==> config.mk <==
export PLATFORM = ihp-sg13g2
export DESIGN_NAME = jtpopeye_objrom_ctrl_flat
export DESIGN_NICKNAME = d
export VERILOG_FILES = /design/src/rtl/jtpopeye_pkg.sv /design/src/rtl/jtpopeye_objrom_ctrl_if.sv /design/src/rtl/jtpopeye_objrom_tagpipe.sv /design/src/rtl/jtpopeye_objrom_ctrl.sv /design/src/flat_wrapper.sv
export SDC_FILE = /design/constraint.sdc
export NUM_CORES = 1
export LEC_CHECK = 0
export BUFFER_PORTS_ARGS = -buffer_cell sg13g2_buf_2
export CAP_MARGIN = 10
export CORE_MARGIN = 25
export CORE_UTILIZATION = 45
export CTS_CLUSTER_SIZE = 4
export DETAILED_ROUTE_END_ITERATION = 10
export HOLD_SLACK_MARGIN = 0.15
export MAX_ROUTING_LAYER = Metal4
export PLACE_DENSITY = 0.82
export REMOVE_ABC_BUFFERS = 1
export SETUP_SLACK_MARGIN = 0.2
export SLEW_MARGIN = 20
export SYNTH_ARGS = -nofsm -noshare
export SYNTH_HDL_FRONTEND = slang
export SYNTH_SLANG_ARGS = --single-unit
==> constraint.sdc <==
create_clock -name clk -period 1.2 [get_ports clk]
set_input_delay 0.18 -clock clk [delete_from_list [all_inputs] [get_ports clk]]
set_output_delay 0.18 -clock clk [all_outputs]
set_load 0.01 [all_outputs]
==> src/rtl/jtpopeye_pkg.sv <==
// rtl/jtpopeye_pkg.sv - shared constants and types for the Popeye object ROM bank
package jtpopeye_pkg;

    localparam int OBJ_AW = 13;

    localparam logic [1:0] PROM_1E = 2'd0;
    localparam logic [1:0] PROM_1F = 2'd1;
    localparam logic [1:0] PROM_1J = 2'd2;
    localparam logic [1:0] PROM_1K = 2'd3;

    typedef enum logic [1:0] {
        MODE_RUN   = 2'd0,
        MODE_DL    = 2'd1,
        MODE_DRAIN = 2'd2
    } mode_e;

    typedef struct packed {
        logic vld;
        logic id;
    } tag_t;

    function automatic logic [3:0] prom_sel(input logic [1:0] idx);
        logic [3:0] sel;
        sel = 4'b0000;
        case (idx)
            PROM_1E: sel = 4'b0001;
            PROM_1F: sel = 4'b0010;
            PROM_1J: sel = 4'b0100;
            PROM_1K: sel = 4'b1000;
            default: sel = 4'b0000;
        endcase
        return sel;
    endfunction

endpackage

==> src/rtl/jtpopeye_objrom_ctrl_if.sv <==
// rtl/jtpopeye_objrom_ctrl_if.sv - requester-side read port bundle of the object ROM controller
interface jtpopeye_objrom_ctrl_if;
    import jtpopeye_pkg::*;

    logic              req0;
    logic              req1;
    logic [OBJ_AW-1:0] addr0;
    logic [OBJ_AW-1:0] addr1;
    logic              ack0;
    logic              ack1;
    logic [31:0]       data0;
    logic [31:0]       data1;
    logic              valid0;
    logic              valid1;

    modport master (
        output req0, req1, addr0, addr1,
        input  ack0, ack1, data0, data1, valid0, valid1
    );

    modport slave (
        input  req0, req1, addr0, addr1,
        output ack0, ack1, data0, data1, valid0, valid1
    );

endinterface

==> src/rtl/jtpopeye_objrom_tagpipe.sv <==
// rtl/jtpopeye_objrom_tagpipe.sv - {valid, id} shift register tracking reads in flight
module jtpopeye_objrom_tagpipe
    import jtpopeye_pkg::*;
#(
    parameter int DEPTH = 2
) (
    input  logic clk,
    input  logic rst_n,
    input  logic clr,
    input  tag_t din,
    output tag_t dout
);

    tag_t pipe_q [DEPTH];
    tag_t pipe_d [DEPTH];

    always_comb begin
        pipe_d[0] = din;
        for (int i = 1; i < DEPTH; i++) begin
            pipe_d[i] = pipe_q[i-1];
        end
        if (clr) begin
            for (int i = 0; i < DEPTH; i++) begin
                pipe_d[i] = '0;
            end
        end
    end

    always_ff @(posedge clk or negedge rst_n) begin
        if (!rst_n) begin
            for (int i = 0; i < DEPTH; i++) begin
                pipe_q[i] <= '0;
            end
        end else begin
            for (int i = 0; i < DEPTH; i++) begin
                pipe_q[i] <= pipe_d[i];
            end
        end
    end

    assign dout = pipe_q[DEPTH-1];

endmodule

==> src/rtl/jtpopeye_objrom_ctrl.sv <==
// rtl/jtpopeye_objrom_ctrl.sv - download steering and round-robin tagged read arbiter for the object ROMs
module jtpopeye_objrom_ctrl
    import jtpopeye_pkg::*;
#(
    parameter int LAT = 2
) (
    input  logic                     clk,
    input  logic                     rst_n,
    input  logic                     downloading,
    input  logic [15:0]              dl_addr,
    input  logic [7:0]               dl_data,
    input  logic                     dl_wr,
    output logic [14:0]              prog_addr,
    output logic [7:0]               prog_data,
    output logic [3:0]               prom_we,
    output logic [OBJ_AW-1:0]        obj_addr,
    input  logic [15:0]              obj_dout0,
    input  logic [15:0]              obj_dout1,
    jtpopeye_objrom_ctrl_if.slave    rd
);

    mode_e             mode;
    logic              dl_q,        dl_d;
    logic              last_q,      last_d;
    logic [14:0]       prog_addr_q, prog_addr_d;
    logic [7:0]        prog_data_q, prog_data_d;
    logic [3:0]        prom_we_q,   prom_we_d;
    logic [OBJ_AW-1:0] obj_addr_q,  obj_addr_d;
    logic [31:0]       data0_q,     data0_d;
    logic [31:0]       data1_q,     data1_d;
    logic              valid0_q,    valid0_d;
    logic              valid1_q,    valid1_d;
    logic              gnt0, gnt1;
    tag_t              tag_in, tag_out;

    // The cycle right after downloading drops is a dead cycle for the arbiter.
    always_comb begin
        if (downloading)  mode = MODE_DL;
        else if (dl_q)    mode = MODE_DRAIN;
        else              mode = MODE_RUN;
    end

    // On a tie the requester that was not served last wins.
    assign gnt0 = (mode == MODE_RUN) && rd.req0 && (!rd.req1 ||  last_q);
    assign gnt1 = (mode == MODE_RUN) && rd.req1 && (!rd.req0 || !last_q);

    always_comb begin
        tag_in     = '0;
        tag_in.vld = gnt0 | gnt1;
        tag_in.id  = gnt1;
    end

    jtpopeye_objrom_tagpipe #(
        .DEPTH (LAT)
    ) u_tagpipe (
        .clk   (clk),
        .rst_n (rst_n),
        .clr   (1'b0),
        .din   (tag_in),
        .dout  (tag_out)
    );

    always_comb begin
        dl_d        = downloading;
        last_d      = last_q;
        prog_addr_d = prog_addr_q;
        prog_data_d = prog_data_q;
        prom_we_d   = 4'b0000;
        obj_addr_d  = obj_addr_q;
        data0_d     = data0_q;
        data1_d     = data1_q;
        valid0_d    = 1'b0;
        valid1_d    = 1'b0;

        if (mode == MODE_DL && dl_wr && !dl_addr[15]) begin
            prog_addr_d = dl_addr[14:0];
            prog_data_d = dl_data;
            prom_we_d   = prom_sel(dl_addr[14:13]);
        end

        if (gnt0) begin
            obj_addr_d = rd.addr0;
            last_d     = 1'b0;
        end else if (gnt1) begin
            obj_addr_d = rd.addr1;
            last_d     = 1'b1;
        end

        if (tag_out.vld) begin
            if (tag_out.id) begin
                data1_d  = {obj_dout0, obj_dout1};
                valid1_d = 1'b1;
            end else begin
                data0_d  = {obj_dout0, obj_dout1};
                valid0_d = 1'b1;
            end
        end
    end

    always_ff @(posedge clk or negedge rst_n) begin
        if (!rst_n) begin
            dl_q        <= 1'b0;
            last_q      <= 1'b1;
            prog_addr_q <= '0;
            prog_data_q <= '0;
            prom_we_q   <= '0;
            obj_addr_q  <= '0;
            data0_q     <= '0;
            data1_q     <= '0;
            valid0_q    <= 1'b0;
            valid1_q    <= 1'b0;
        end else begin
            dl_q        <= dl_d;
            last_q      <= last_d;
            prog_addr_q <= prog_addr_d;
            prog_data_q <= prog_data_d;
            prom_we_q   <= prom_we_d;
            obj_addr_q  <= obj_addr_d;
            data0_q     <= data0_d;
            data1_q     <= data1_d;
            valid0_q    <= valid0_d;
            valid1_q    <= valid1_d;
        end
    end

    assign prog_addr = prog_addr_q;
    assign prog_data = prog_data_q;
    assign prom_we   = prom_we_q;
    assign obj_addr  = obj_addr_q;
    assign rd.ack0   = gnt0;
    assign rd.ack1   = gnt1;
    assign rd.data0  = data0_q;
    assign rd.data1  = data1_q;
    assign rd.valid0 = valid0_q;
    assign rd.valid1 = valid1_q;

endmodule

==> src/flat_wrapper.sv <==
// flat-port wrapper written by rule: the top's interface ports become plain ports
module jtpopeye_objrom_ctrl_flat import jtpopeye_pkg::*;
#(
    parameter int LAT = 2
)
  (clk, rst_n, downloading, dl_addr, dl_data, dl_wr, prog_addr, prog_data, prom_we, obj_addr, obj_dout0, obj_dout1, rd_req0, rd_req1, rd_addr0, rd_addr1, rd_ack0, rd_ack1, rd_data0, rd_data1, rd_valid0, rd_valid1);
  jtpopeye_objrom_ctrl_if rd_i ();
  input  logic clk;
  input  logic rst_n;
  input  logic downloading;
  input  logic [15:0] dl_addr;
  input  logic [7:0] dl_data;
  input  logic dl_wr;
  output logic [14:0] prog_addr;
  output logic [7:0] prog_data;
  output logic [3:0] prom_we;
  output logic [OBJ_AW-1:0] obj_addr;
  input  logic [15:0] obj_dout0;
  input  logic [15:0] obj_dout1;
  input wire logic [$bits(rd_i.req0)-1:0] rd_req0;
  input wire logic [$bits(rd_i.req1)-1:0] rd_req1;
  input wire logic [$bits(rd_i.addr0)-1:0] rd_addr0;
  input wire logic [$bits(rd_i.addr1)-1:0] rd_addr1;
  output wire logic [$bits(rd_i.ack0)-1:0] rd_ack0;
  output wire logic [$bits(rd_i.ack1)-1:0] rd_ack1;
  output wire logic [$bits(rd_i.data0)-1:0] rd_data0;
  output wire logic [$bits(rd_i.data1)-1:0] rd_data1;
  output wire logic [$bits(rd_i.valid0)-1:0] rd_valid0;
  output wire logic [$bits(rd_i.valid1)-1:0] rd_valid1;
  assign rd_i.req0 = rd_req0;
  assign rd_i.req1 = rd_req1;
  assign rd_i.addr0 = rd_addr0;
  assign rd_i.addr1 = rd_addr1;
  assign rd_ack0 = rd_i.ack0;
  assign rd_ack1 = rd_i.ack1;
  assign rd_data0 = rd_i.data0;
  assign rd_data1 = rd_i.data1;
  assign rd_valid0 = rd_i.valid0;
  assign rd_valid1 = rd_i.valid1;
  jtpopeye_objrom_ctrl #(.LAT(LAT)) u_core (.clk(clk), .rst_n(rst_n), .downloading(downloading), .dl_addr(dl_addr), .dl_data(dl_data), .dl_wr(dl_wr), .prog_addr(prog_addr), .prog_data(prog_data), .prom_we(prom_we), .obj_addr(obj_addr), .obj_dout0(obj_dout0), .obj_dout1(obj_dout1), .rd(rd_i));
endmodule
==> impl_metrics.tcl, run 1 <==
set metrics [dict create \
    run_status "finished, violations left" \
    violations "max-fanout violations" \
    drv_slew 0 \
    globalplace.congestion 0.7518 \
    design_area_sq_mm 0.01196 \
    hpwlAfterDp_microns 15320 \
    crit_type "reg -> out" \
    cts_made_buffers 17 \
    well_tap_count 0 \
    design.core.area_sq_mm 0.01690 \
    ys_seq_area_share_pct 69.81 \
    synthToLayoutAreaGrowth_pct 52.15 \
    cts.path.max_buffers 2 \
    grt_use_total_pct 12.10 \
    slew_headroom_pct 87.64 \
    synthXorXnorAreaFrac_pct 0 \
    num_vias 3550 \
    synth-compound-area-share_pct 4.380 \
    critPathMaxFanout 3 \
    syn_area_sq_mm 0.007860 \
    dr.pass1.iters 4 \
    drive_above_1_share_pct 40.63 \
    drv_cap 0 \
    powerDensity_mw_per_mm2 806.0 \
    synth_top_area_share_pct 69.81 \
    antenna_found_initial 0 \
    ant_nets 0 \
    critPathCaptureType "output pin" \
    syn_inst 290 \
    cts_sinks 112 \
    final-setup-viol-count 0 \
    wl_microns 22530 \
    fp-row-count 34 \
    finClkSkew_ns 0.002788 \
    tightest_slew_ns 0.3099 \
    clk_pin_slew_ns 0.04 \
    die_x_microns 182.2 \
    final_cell_mix "buf_2 (203), dfrbpq_1 (112), mux2_1 (85)" \
    critical_path_arrival_ns 0.95 \
    ys_top_cells_by_area "dfrbpq_1 (70%), mux2_1 (20%), nand2_1 (1.8%), a22oi_1 (1.8%), a21oi_2 (1.7%)" \
    grt_pass1_vias 3867 \
    grt_max_degree 17 \
    synthSimpleGateAreaFrac_pct 2.955 \
    io_pins 196 \
    dieArea_sq_mm 0.03318 \
    total_power_uw 9639 \
    wl_per_cell_microns 35.76 \
    postPlaceCellArea_sq_mm 0.009878 \
    ys_ff_latch 112 \
    drc 0 \
    syn_avg_cell_area_sq_um 27.10 \
    post-route-min-period_ns 1.135 \
    htreeDepth 4 \
    timing.final.crit_share_pct 94.58 \
    yosys_warnings 1 \
    grt-ovfl-total 0 \
    setup.worst_path.start_class "flop" \
    cts_root_buffer "buf_4" \
    synth_cell_type_count 18 \
    holdCritPathClass "reg -> reg" \
    clk_latency_ns 0.33 \
    peakVddDrop_mv 8.699 \
    fillCellCount 669 \
    yosys.area.top_type "dfrbpq_1" \
    drv_fanout 1 \
    leakage_uw 0.4377 \
    viasPerCell 5.635 \
    final_common_cell "buf_2" \
    cts_tree "built" \
    initial_core_util_pct 46.50 \
    die_y_microns 182.2 \
    grt_setup_unrepaired "yes" \
    hold_violations 0 \
    synth_comb_area_leader "multiplexers" \
    muxShareOfSynthArea_pct 19.62 \
    drtIter0Drc 155 \
    grt_pass1_wl_microns 31870 \
    num_antenna_cells 0 \
    cp_data_required_time_ns 1.02 \
    io_buffers 195 \
    max_freq_mhz 881.1 \
    layout.nets 720 \
]
[synthesized netlist by cell type, drive strengths merged]
cell type / count
dfrbpq: 112
mux2: 85
nand2: 20
inv: 19
buf: 15
a21oi: 14
a22oi: 13
nor3: 4
o21ai: 3
nand3: 2
nand3b: 1
nor2: 1
nor2b: 1
[per-stage QoR]
stage	setup slack [ns]	util (%)	instances	setup TNS (ns)	hold slack, ns
final	0.06503	70.75	630	0	0.1962
after global routing	-0.005748	70.75	630	-0.005748	0.2066
after CTS	0.1425	69.78	627	0	0.1951
after detailed placement	0.1586	58.44	515	0	0.1842
after global placement	0.1937	58.44	515	0	0.1846
after floorplan	-0.4467	-	275	-24.45	0.1836
[area by class of cell]
cell class	instances	area (sq um)	area share, %
clock buffer	17	391.9	3.277
inverter	19	108.9	0.9103
multi-input combinational	144	2165	18.10
sequential	112	5487	45.88
timing repair buffer	338	3807	31.83
[layer usage]
| metal | global-route usage (%) | wire (microns) |
|---|---|---|
| Metal3 | 13.52 | 9777 |
| Metal2 | 22.15 | 12210 |
| Metal4 | 0.2144 | 538 |
| Metal5 | - | 0 |
[worst max-delay path, stage by stage, from the launching register on]
cell and delay, ns:
dfrbpq_1 0.18, nor2_2 0.08, nand3_1 0.14, buf_4 0.12, inv_4 0.04, buf_8 0.07
[final timing paths]
path | start | end | slack [ns] | cells past startpoint
max | u_core.dl_q | rd_ack0 | 0.07 | 5
min | u_core.u_tagpipe.pipe_q[3] | u_core.u_tagpipe.dout[1] | 0.20 | 0
max reg2reg | u_core.dl_q | u_core.obj_addr[1] | 0.08 | 8
min reg2reg | u_core.u_tagpipe.pipe_q[3] | u_core.u_tagpipe.dout[1] | 0.20 | 0
max in group asynchronous | rst_n | u_core.obj_addr[11] | 0.30 | 4
min in group asynchronous | rst_n | u_core.rd.data0[5] | 0.47 | 2
[sequential cells by signal, summed over array words and instances, names as in the netlist]
name and cells:
u_core.dl_q 1, u_core.last_q 1, u_core.obj_addr 13, u_core.prog_addr 15
u_core.prog_data 8, u_core.prom_we 4, u_core.rd.data0 32, u_core.rd.data1 32
u_core.rd.valid0 1, u_core.rd.valid1 1, u_core.u_tagpipe.dout 2, u_core.u_tagpipe.pipe_q 2
[timing repair]
action	in CTS	in global routing
pin swaps	3	16
endpoints found under the setup margin	10	39
cloned	0	0
hold buffers	88	0
setup buffers	7	4
hold endpoints to repair	110	0
gates resized for setup	7	26
[power breakdown]
part / switching [uW] / total, uW / internal (uW)
sequential: 252 / 6120 / 5870
combinational: 724 / 1670 / 946
clock: 842 / 1850 / 1010
[cells by family after synthesis]
logic type | count (synthesis)
flip-flops | 112
AND/OR/NAND/NOR | 29
buffers and inverters | 34
AO/OA/AOI/OAI | 30
multiplexers | 85
Note: power is estimated with default switching activity, not from simulation.
==> inputs of run 2 (changes only) <==
--- a/config.mk
+++ b/config.mk
@@ -15,7 +15,7 @@
 export MAX_ROUTING_LAYER = Metal4
 export PLACE_DENSITY = 0.82
 export REMOVE_ABC_BUFFERS = 1
-export SETUP_SLACK_MARGIN = 0.2
+export SETUP_SLACK_MARGIN = 0.02
 export SLEW_MARGIN = 20
 export SYNTH_ARGS = -nofsm -noshare
 export SYNTH_HDL_FRONTEND = slang
==> run 2 against run 1 <==
Compared with the run above:
- the run still ends with max-fanout violations unresolved
- final cell count decreased by 0.95%
- critical path depth unchanged
- highest routed layer unchanged
- register-to-register slack improved by 0.03 ns
- critical endpoint unchanged
- largest cell class unchanged
- sequential share of layout area increased by 0.64 points
==> impl_metrics.tcl, run 2 (same netlist as run 1, synthesis figures left out) <==
set metrics [dict create \
    regToRegEndpoint "u_core.obj_addr[1]" \
    num_antenna_cells 0 \
    critPathCaptureType "output pin" \
    drive_above_1_share_pct 38.46 \
    grt-ovfl-total 0 \
    powerDensity_mw_per_mm2 813.8 \
    leakage_uw 0.4440 \
    cts_made_buffers 17 \
    drv_cap 0 \
    setup_tns_ns 0 \
    grt_pass1_wl_microns 31220 \
    drv_slew 0 \
    reg2regPathDepth 7 \
    viasPerCell 5.564 \
    comb_power_share_pct 17.0 \
    violations "max-fanout violations" \
    final-setup-viol-count 0 \
    dieArea_sq_mm 0.03318 \
    grt_max_degree 17 \
    grt_use_total_pct 11.76 \
    final_common_cell "buf_2" \
    holdCritPathClass "reg -> reg" \
    fillCellCount 681 \
    io_pins 196 \
    setup.worst_path.start_class "flop" \
    slew_headroom_pct 90.13 \
    wl_per_cell_microns 34.30 \
    cp_data_required_time_ns 1.02 \
    run_status "finished, violations left" \
    cts.path.max_buffers 2 \
    cts_sinks 112 \
    placedCellCount 515 \
    die_x_microns 182.2 \
    initial_core_util_pct 46.50 \
    grt_pass1_vias 3841 \
    hold_violations 0 \
    critical_path_arrival_ns 0.99 \
    io_buffers 195 \
    finClkSkew_ns 0.002586 \
    peakVddDrop_mv 8.721 \
    final_cell_mix "buf_2 (202), dfrbpq_1 (112), dlygate4sd3_1 (89)" \
    r2r-start "u_core.last_q" \
    ant_nets 0 \
    timing.final.crit_share_pct 97.62 \
    rrSetupSlack_ns 0.11 \
    globalplace.congestion 0.7518 \
    cts_tree "built" \
    drtIter0Drc 157 \
    post-route-min-period_ns 1.171 \
    die_y_microns 182.2 \
    critPathMaxFanout 8 \
    p_switching_uw 1794 \
    fp-row-count 34 \
    drv_fanout 1 \
    clk_pin_slew_ns 0.04 \
    p_int_uw 7803 \
    endpoint "rd_ack0" \
    well_tap_count 0 \
    drc 0 \
    layout.nets 714 \
    dr.pass1.iters 4 \
    synthToLayoutAreaGrowth_pct 50.05 \
    instances_no_fill 624 \
    num_vias 3472 \
    antenna_found_initial 0 \
    power_frac_seq_pct 63.8 \
    pwr-share-clk_pct 19.2 \
    swShare_pct 18.69 \
    tightest_slew_ns 0.2475 \
    max_freq_mhz 853.7 \
    hpwlAfterDp_microns 15320 \
    htreeDepth 4 \
    design.core.area_sq_mm 0.01690 \
    cts_root_buffer "buf_4" \
    wl_microns 21400 \
    setup.worst_path.start "u_core.dl_q" \
    clk_latency_ns 0.33 \
    crit_type "reg -> out" \
]
-- run 2: changes by cell type in the layout (fill, tap and decap cells not counted), moves of 2 or more --
cell	previous run	this run
nand2_2	10	0
buf_8	21	19
nand2_1	10	20
buf_16	2	0
buf_1	35	33
dlygate4sd3_1	84	89
dlygate4sd2_1	3	0
-- run 2: critical path, stage by stage (launching register included) --
cell      delay (ns)
dfrbpq_1        0.18
nor2_2          0.10
nand3_1         0.12
buf_4           0.13
inv_8           0.05
buf_8           0.08
-- run 2: worst min-delay path by stage --
stage	slack, ns	to	cells after the start	from
final	0.20	u_core.u_tagpipe.dout[1]	0	u_core.u_tagpipe.pipe_q[3]
after global routing	0.21	u_core.u_tagpipe.dout[0]	0	u_core.u_tagpipe.pipe_q[2]
after CTS	0.20	u_core.u_tagpipe.dout[1]	0	u_core.u_tagpipe.pipe_q[3]
after detailed placement	0.18	u_core.u_tagpipe.dout[1]	0	u_core.u_tagpipe.pipe_q[3]
after global placement	0.18	u_core.u_tagpipe.dout[1]	0	u_core.u_tagpipe.pipe_q[3]
after floorplan	0.18	u_core.u_tagpipe.dout[0]	0	u_core.u_tagpipe.pipe_q[2]
-- run 2: area by class of cell --
| cell class | count | area, sq um | area share (%) |
|---|---|---|---|
| Clock buffer | 17 | 391.9 | 3.323 |
| Inverter | 19 | 116.1 | 0.9846 |
| Multi-Input combinational cell | 144 | 2130 | 18.06 |
| Sequential cell | 112 | 5487 | 46.52 |
| Timing Repair Buffer | 332 | 3669 | 31.11 |
-- run 2: power groups by stage --
stage          clock, uW  combinational (uW)  sequential, uW
2_1_floorplan          0                 437            6240
3_3_place_gp           0                1400            6130
3_5_place_dp           0                1430            6150
4_1_cts             1870                1620            6110
5_1_grt             2000                1750            6170
6_report            1850                1630            6120
-- run 2: through the flow --
stage | total power, uW | hold slack [ns] | util, % | cell area, sq um | worst slack, ns
after detailed placement | 7581 | 0.1842 | 58.44 | 9878 | 0.1586
after CTS | 9603 | 0.1951 | 69.35 | 11720 | 0.03162
after floorplan | 6682 | 0.1836 | - | 7715 | -0.4467
after global placement | 7532 | 0.1846 | 58.44 | 9878 | 0.1937
final | 9597 | 0.1964 | 69.77 | 11790 | 0.02856
after global routing | 9922 | 0.2066 | 69.77 | 11790 | -0.04912
-- run 2: timing repair --
action / CTS / global route
endpoints found under the setup margin: 0 / 3
setup buffers: 0 / 3
endpoints found under the hold margin: 110 / 1
gates resized for setup: 0 / 5
hold buffers: 89 / 1
-- run 2: routing by layer --
layer | part of all wire, % | wire [microns] | global-route usage, %
Metal4 | 1.3 | 278 | 0.08040
Metal5 | 0 | 0 | -
Metal3 | 45 | 9596 | 13.39
Metal2 | 54 | 11530 | 21.32
==> inputs of run 3 (changes only) <==
--- a/config.mk
+++ b/config.mk
@@ -5,6 +5,7 @@
 export SDC_FILE = /design/constraint.sdc
 export NUM_CORES = 1
 export LEC_CHECK = 0
+export ABC_AREA = 1
 export BUFFER_PORTS_ARGS = -buffer_cell sg13g2_buf_2
 export CAP_MARGIN = 10
 export CORE_MARGIN = 25
==> run 3 against run 2 <==
Compared with the run above:
- the run still ends with max-fanout violations unresolved
- sequential share of layout area is 1.0 points lower
- final area is 2.3% higher
- wire length is 4.4% higher
- utilization is 1.9 points lower
- clock power hardly changed
- setup slack better by 0.047 ns
- register-to-register slack better by 0.05 ns
==> impl_metrics.tcl, run 3 <==
set metrics [dict create \
    reg2regPathDepth 8 \
    wl_metal2_microns 11600 \
    holdCritPathClass "in -> reg" \
    clk_pin_slew_ns 0.03 \
    critical_path_arrival_ns 0.94 \
    hold_violations 0 \
    top_layer "Metal4" \
    ys.flop_type "dfrbpq_1" \
    antenna_found_initial 0 \
    crit_slowest_cell "dfrbpq_1" \
    die_x_microns 185.0 \
    synth_top_area_share_pct 66.89 \
    final_cell_mix "buf_2 (208), dfrbpq_1 (112), dlygate4sd3_1 (84)" \
    drtIter0Drc 241 \
    ys_top_cells_by_area "dfrbpq_1 (67%), nand2_1 (5.6%), mux2_1 (4.6%), nand3_1 (4.5%), inv_1 (4.4%)" \
    clk_latency_ns 0.34 \
    crit_path_cell_trace "nor2_2, nand3_1, buf_2, inv_1, buf_2" \
    grt_max_degree 17 \
    drive_above_1_share_pct 29.97 \
    drv_fanout 1 \
    cp_num_cells 5 \
    dr.pass1.iters 4 \
    regToRegEndpoint "u_core.obj_addr[1]" \
    timing.final.crit_share_pct 93.68 \
    syn_avg_cell_area_sq_um 18.81 \
    drv_slew 0 \
    post-route-min-period_ns 1.124 \
    wl_microns 22350 \
    syn_inst 436 \
    synth_most_common_cell "dfrbpq_1" \
    hold_ws_ns 0.1732 \
    ys_seq_area_share_pct 66.89 \
    cts_root_buffer "buf_4" \
    design.core.area_sq_mm 0.01778 \
    globalplace.congestion 0.7630 \
    synthToLayoutAreaGrowth_pct 47.07 \
    endpoint "rd_ack0" \
    cts_tree "built" \
    violations "max-fanout violations" \
    wl_metal4_microns 678 \
    slew_headroom_pct 90.23 \
    finClkSkew_ns 0.006132 \
    setup.worst_path.start "u_core.dl_q" \
    max_freq_mhz 889.5 \
    syn_area_sq_mm 0.008203 \
    layout.nets 864 \
    critPathBufInv 3 \
    htreeDepth 4 \
    synth_cell_type_count 17 \
    rrSetupSlack_ns 0.16 \
    num_antenna_cells 0 \
    grt_pass1_vias 4472 \
    final-setup-viol-count 0 \
    run_status "finished, violations left" \
    cts.path.max_buffers 2 \
    viasPerCell 5.447 \
    well_tap_count 0 \
    num_vias 4216 \
    yosys_warnings 1 \
    cts_made_buffers 17 \
    io_pins 196 \
    cts_sinks 112 \
    grt-ovfl-total 0 \
    wl_metal3_microns 10070 \
    peakVddDrop_mv 8.166 \
    critPathMaxFanout 5 \
    grt_pass1_wl_microns 33420 \
    fp-row-count 35 \
    drv_cap 0 \
    synth_commonest_cells "dfrbpq_1 (112), inv_1 (66), nand2_1 (63)" \
    ant_nets 0 \
    critPathCaptureType "output pin" \
    setup_tns_ns 0 \
    drc 0 \
    tightest_slew_ns 0.2451 \
    powerDensity_mw_per_mm2 851.3 \
    die_y_microns 185.0 \
    leakage_uw 0.4710 \
    yosys.area.top_type "dfrbpq_1" \
    final_common_cell "buf_2" \
    initial_core_util_pct 46.13 \
    crit_path_max_incr_delay_ns 0.18 \
    cp_data_required_time_ns 1.02 \
    grt_use_total_pct 12.20 \
    io_buffers 195 \
    path_common_cell "buf_2" \
    crit_type "reg -> out" \
    hpwlAfterDp_microns 16200 \
    setup.worst_path.start_class "flop" \
    grt_setup_unrepaired "yes" \
    wl_per_cell_microns 28.88 \
    cpLargestDelayFamily "buffers and inverters" \
    dieArea_sq_mm 0.03423 \
    r2r-start "u_core.last_q" \
    ys_ff_latch 112 \
]
==> run 3: cell types whose count changed after synthesis, sizes merged <==
cell / change
a22oi: -13
nor2b: +1
nor2: +34
mux2: -64
inv: +47
nand2: +44
nor3: -3
buf: +10
o21ai: +32
nand3: +39
a21oi: +19
==> run 3: how the worst min path moves through the flow <==
stage	from	endpoint	slack, ns	depth (start not counted)
5_1_grt	rd_addr0[12]	u_core.obj_addr[12]	0.17	5
3_3_place_gp	u_core.u_tagpipe.pipe_q[2]	u_core.u_tagpipe.dout[0]	0.19	0
2_1_floorplan	u_core.u_tagpipe.pipe_q[2]	u_core.u_tagpipe.dout[0]	0.18	0
3_5_place_dp	u_core.u_tagpipe.pipe_q[2]	u_core.u_tagpipe.dout[0]	0.19	0
6_report	rd_addr0[12]	u_core.obj_addr[12]	0.17	5
4_1_cts	rd_addr0[9]	u_core.obj_addr[9]	0.16	5
==> run 3: report_power, final <==
part | total, uW | switching (uW) | internal (uW)
sequential | 6480 | 336 | 6150
clock | 1840 | 834 | 1010
combinational | 1950 | 964 | 984
==> run 3: timing repair <==
item                                   4_1_cts  5_1_grt
hold buffers                                84        0
endpoints found under the hold margin      107        0
setup buffers                                2        1
setup endpoints to repair                    2        4
pin swaps                                    1        1
resized for setup                            0        3
==> run 3: cells by family after synthesis <==
kind of cell	synth area share (%)
simple gates	13.87
flops	66.89
buf+inv	7.078
compound gates	7.520
mux	4.645
==> run 3: per-layer routing <==
layer | global-route usage, % | up-vias
Metal4 | 0.4358 | 0
Metal5 | - | -
Metal2 | 21.69 | 1952
Metal3 | 13.97 | 114
Metal1 | - | 2150
==> run 3: layout make-up <==
| type | instances | area [sq um] |
|---|---|---|
| fill | 772 | 5717 |
| sequential | 112 | 5487 |
| clock buffer | 17 | 391.9 |
| timing repair buffer | 346 | 3689 |
| inverter | 66 | 361.1 |
| multi-input combinational | 233 | 2136 |
==> run 3: worst register-to-register path: cells and delay by family (launching register included) <==
| kind | cells | stage delay [ns] |
|---|---|---|
| buffers and inverters | 4 | 0.40 |
| DFF | 1 | 0.21 |
| and+or+nand+nor | 4 | 0.30 |
==> run 3: metrics by stage <==
| stage | worst slack, ns | util [%] | power, uW | instances | instance area (sq um) |
|---|---|---|---|---|---|
| final | 0.07579 | 67.85 | 10270 | 774 | 12060 |
| after global routing | 0.007138 | 67.85 | 10710 | 774 | 12060 |
| after detailed placement | 0.1087 | 57.78 | 8283 | 670 | 10270 |
| after floorplan | -0.5948 | - | 7124 | 411 | 7982 |
| after global placement | 0.1736 | 57.78 | 8208 | 670 | 10270 |
| after CTS | 0.06802 | 67.78 | 10300 | 773 | 12050 |
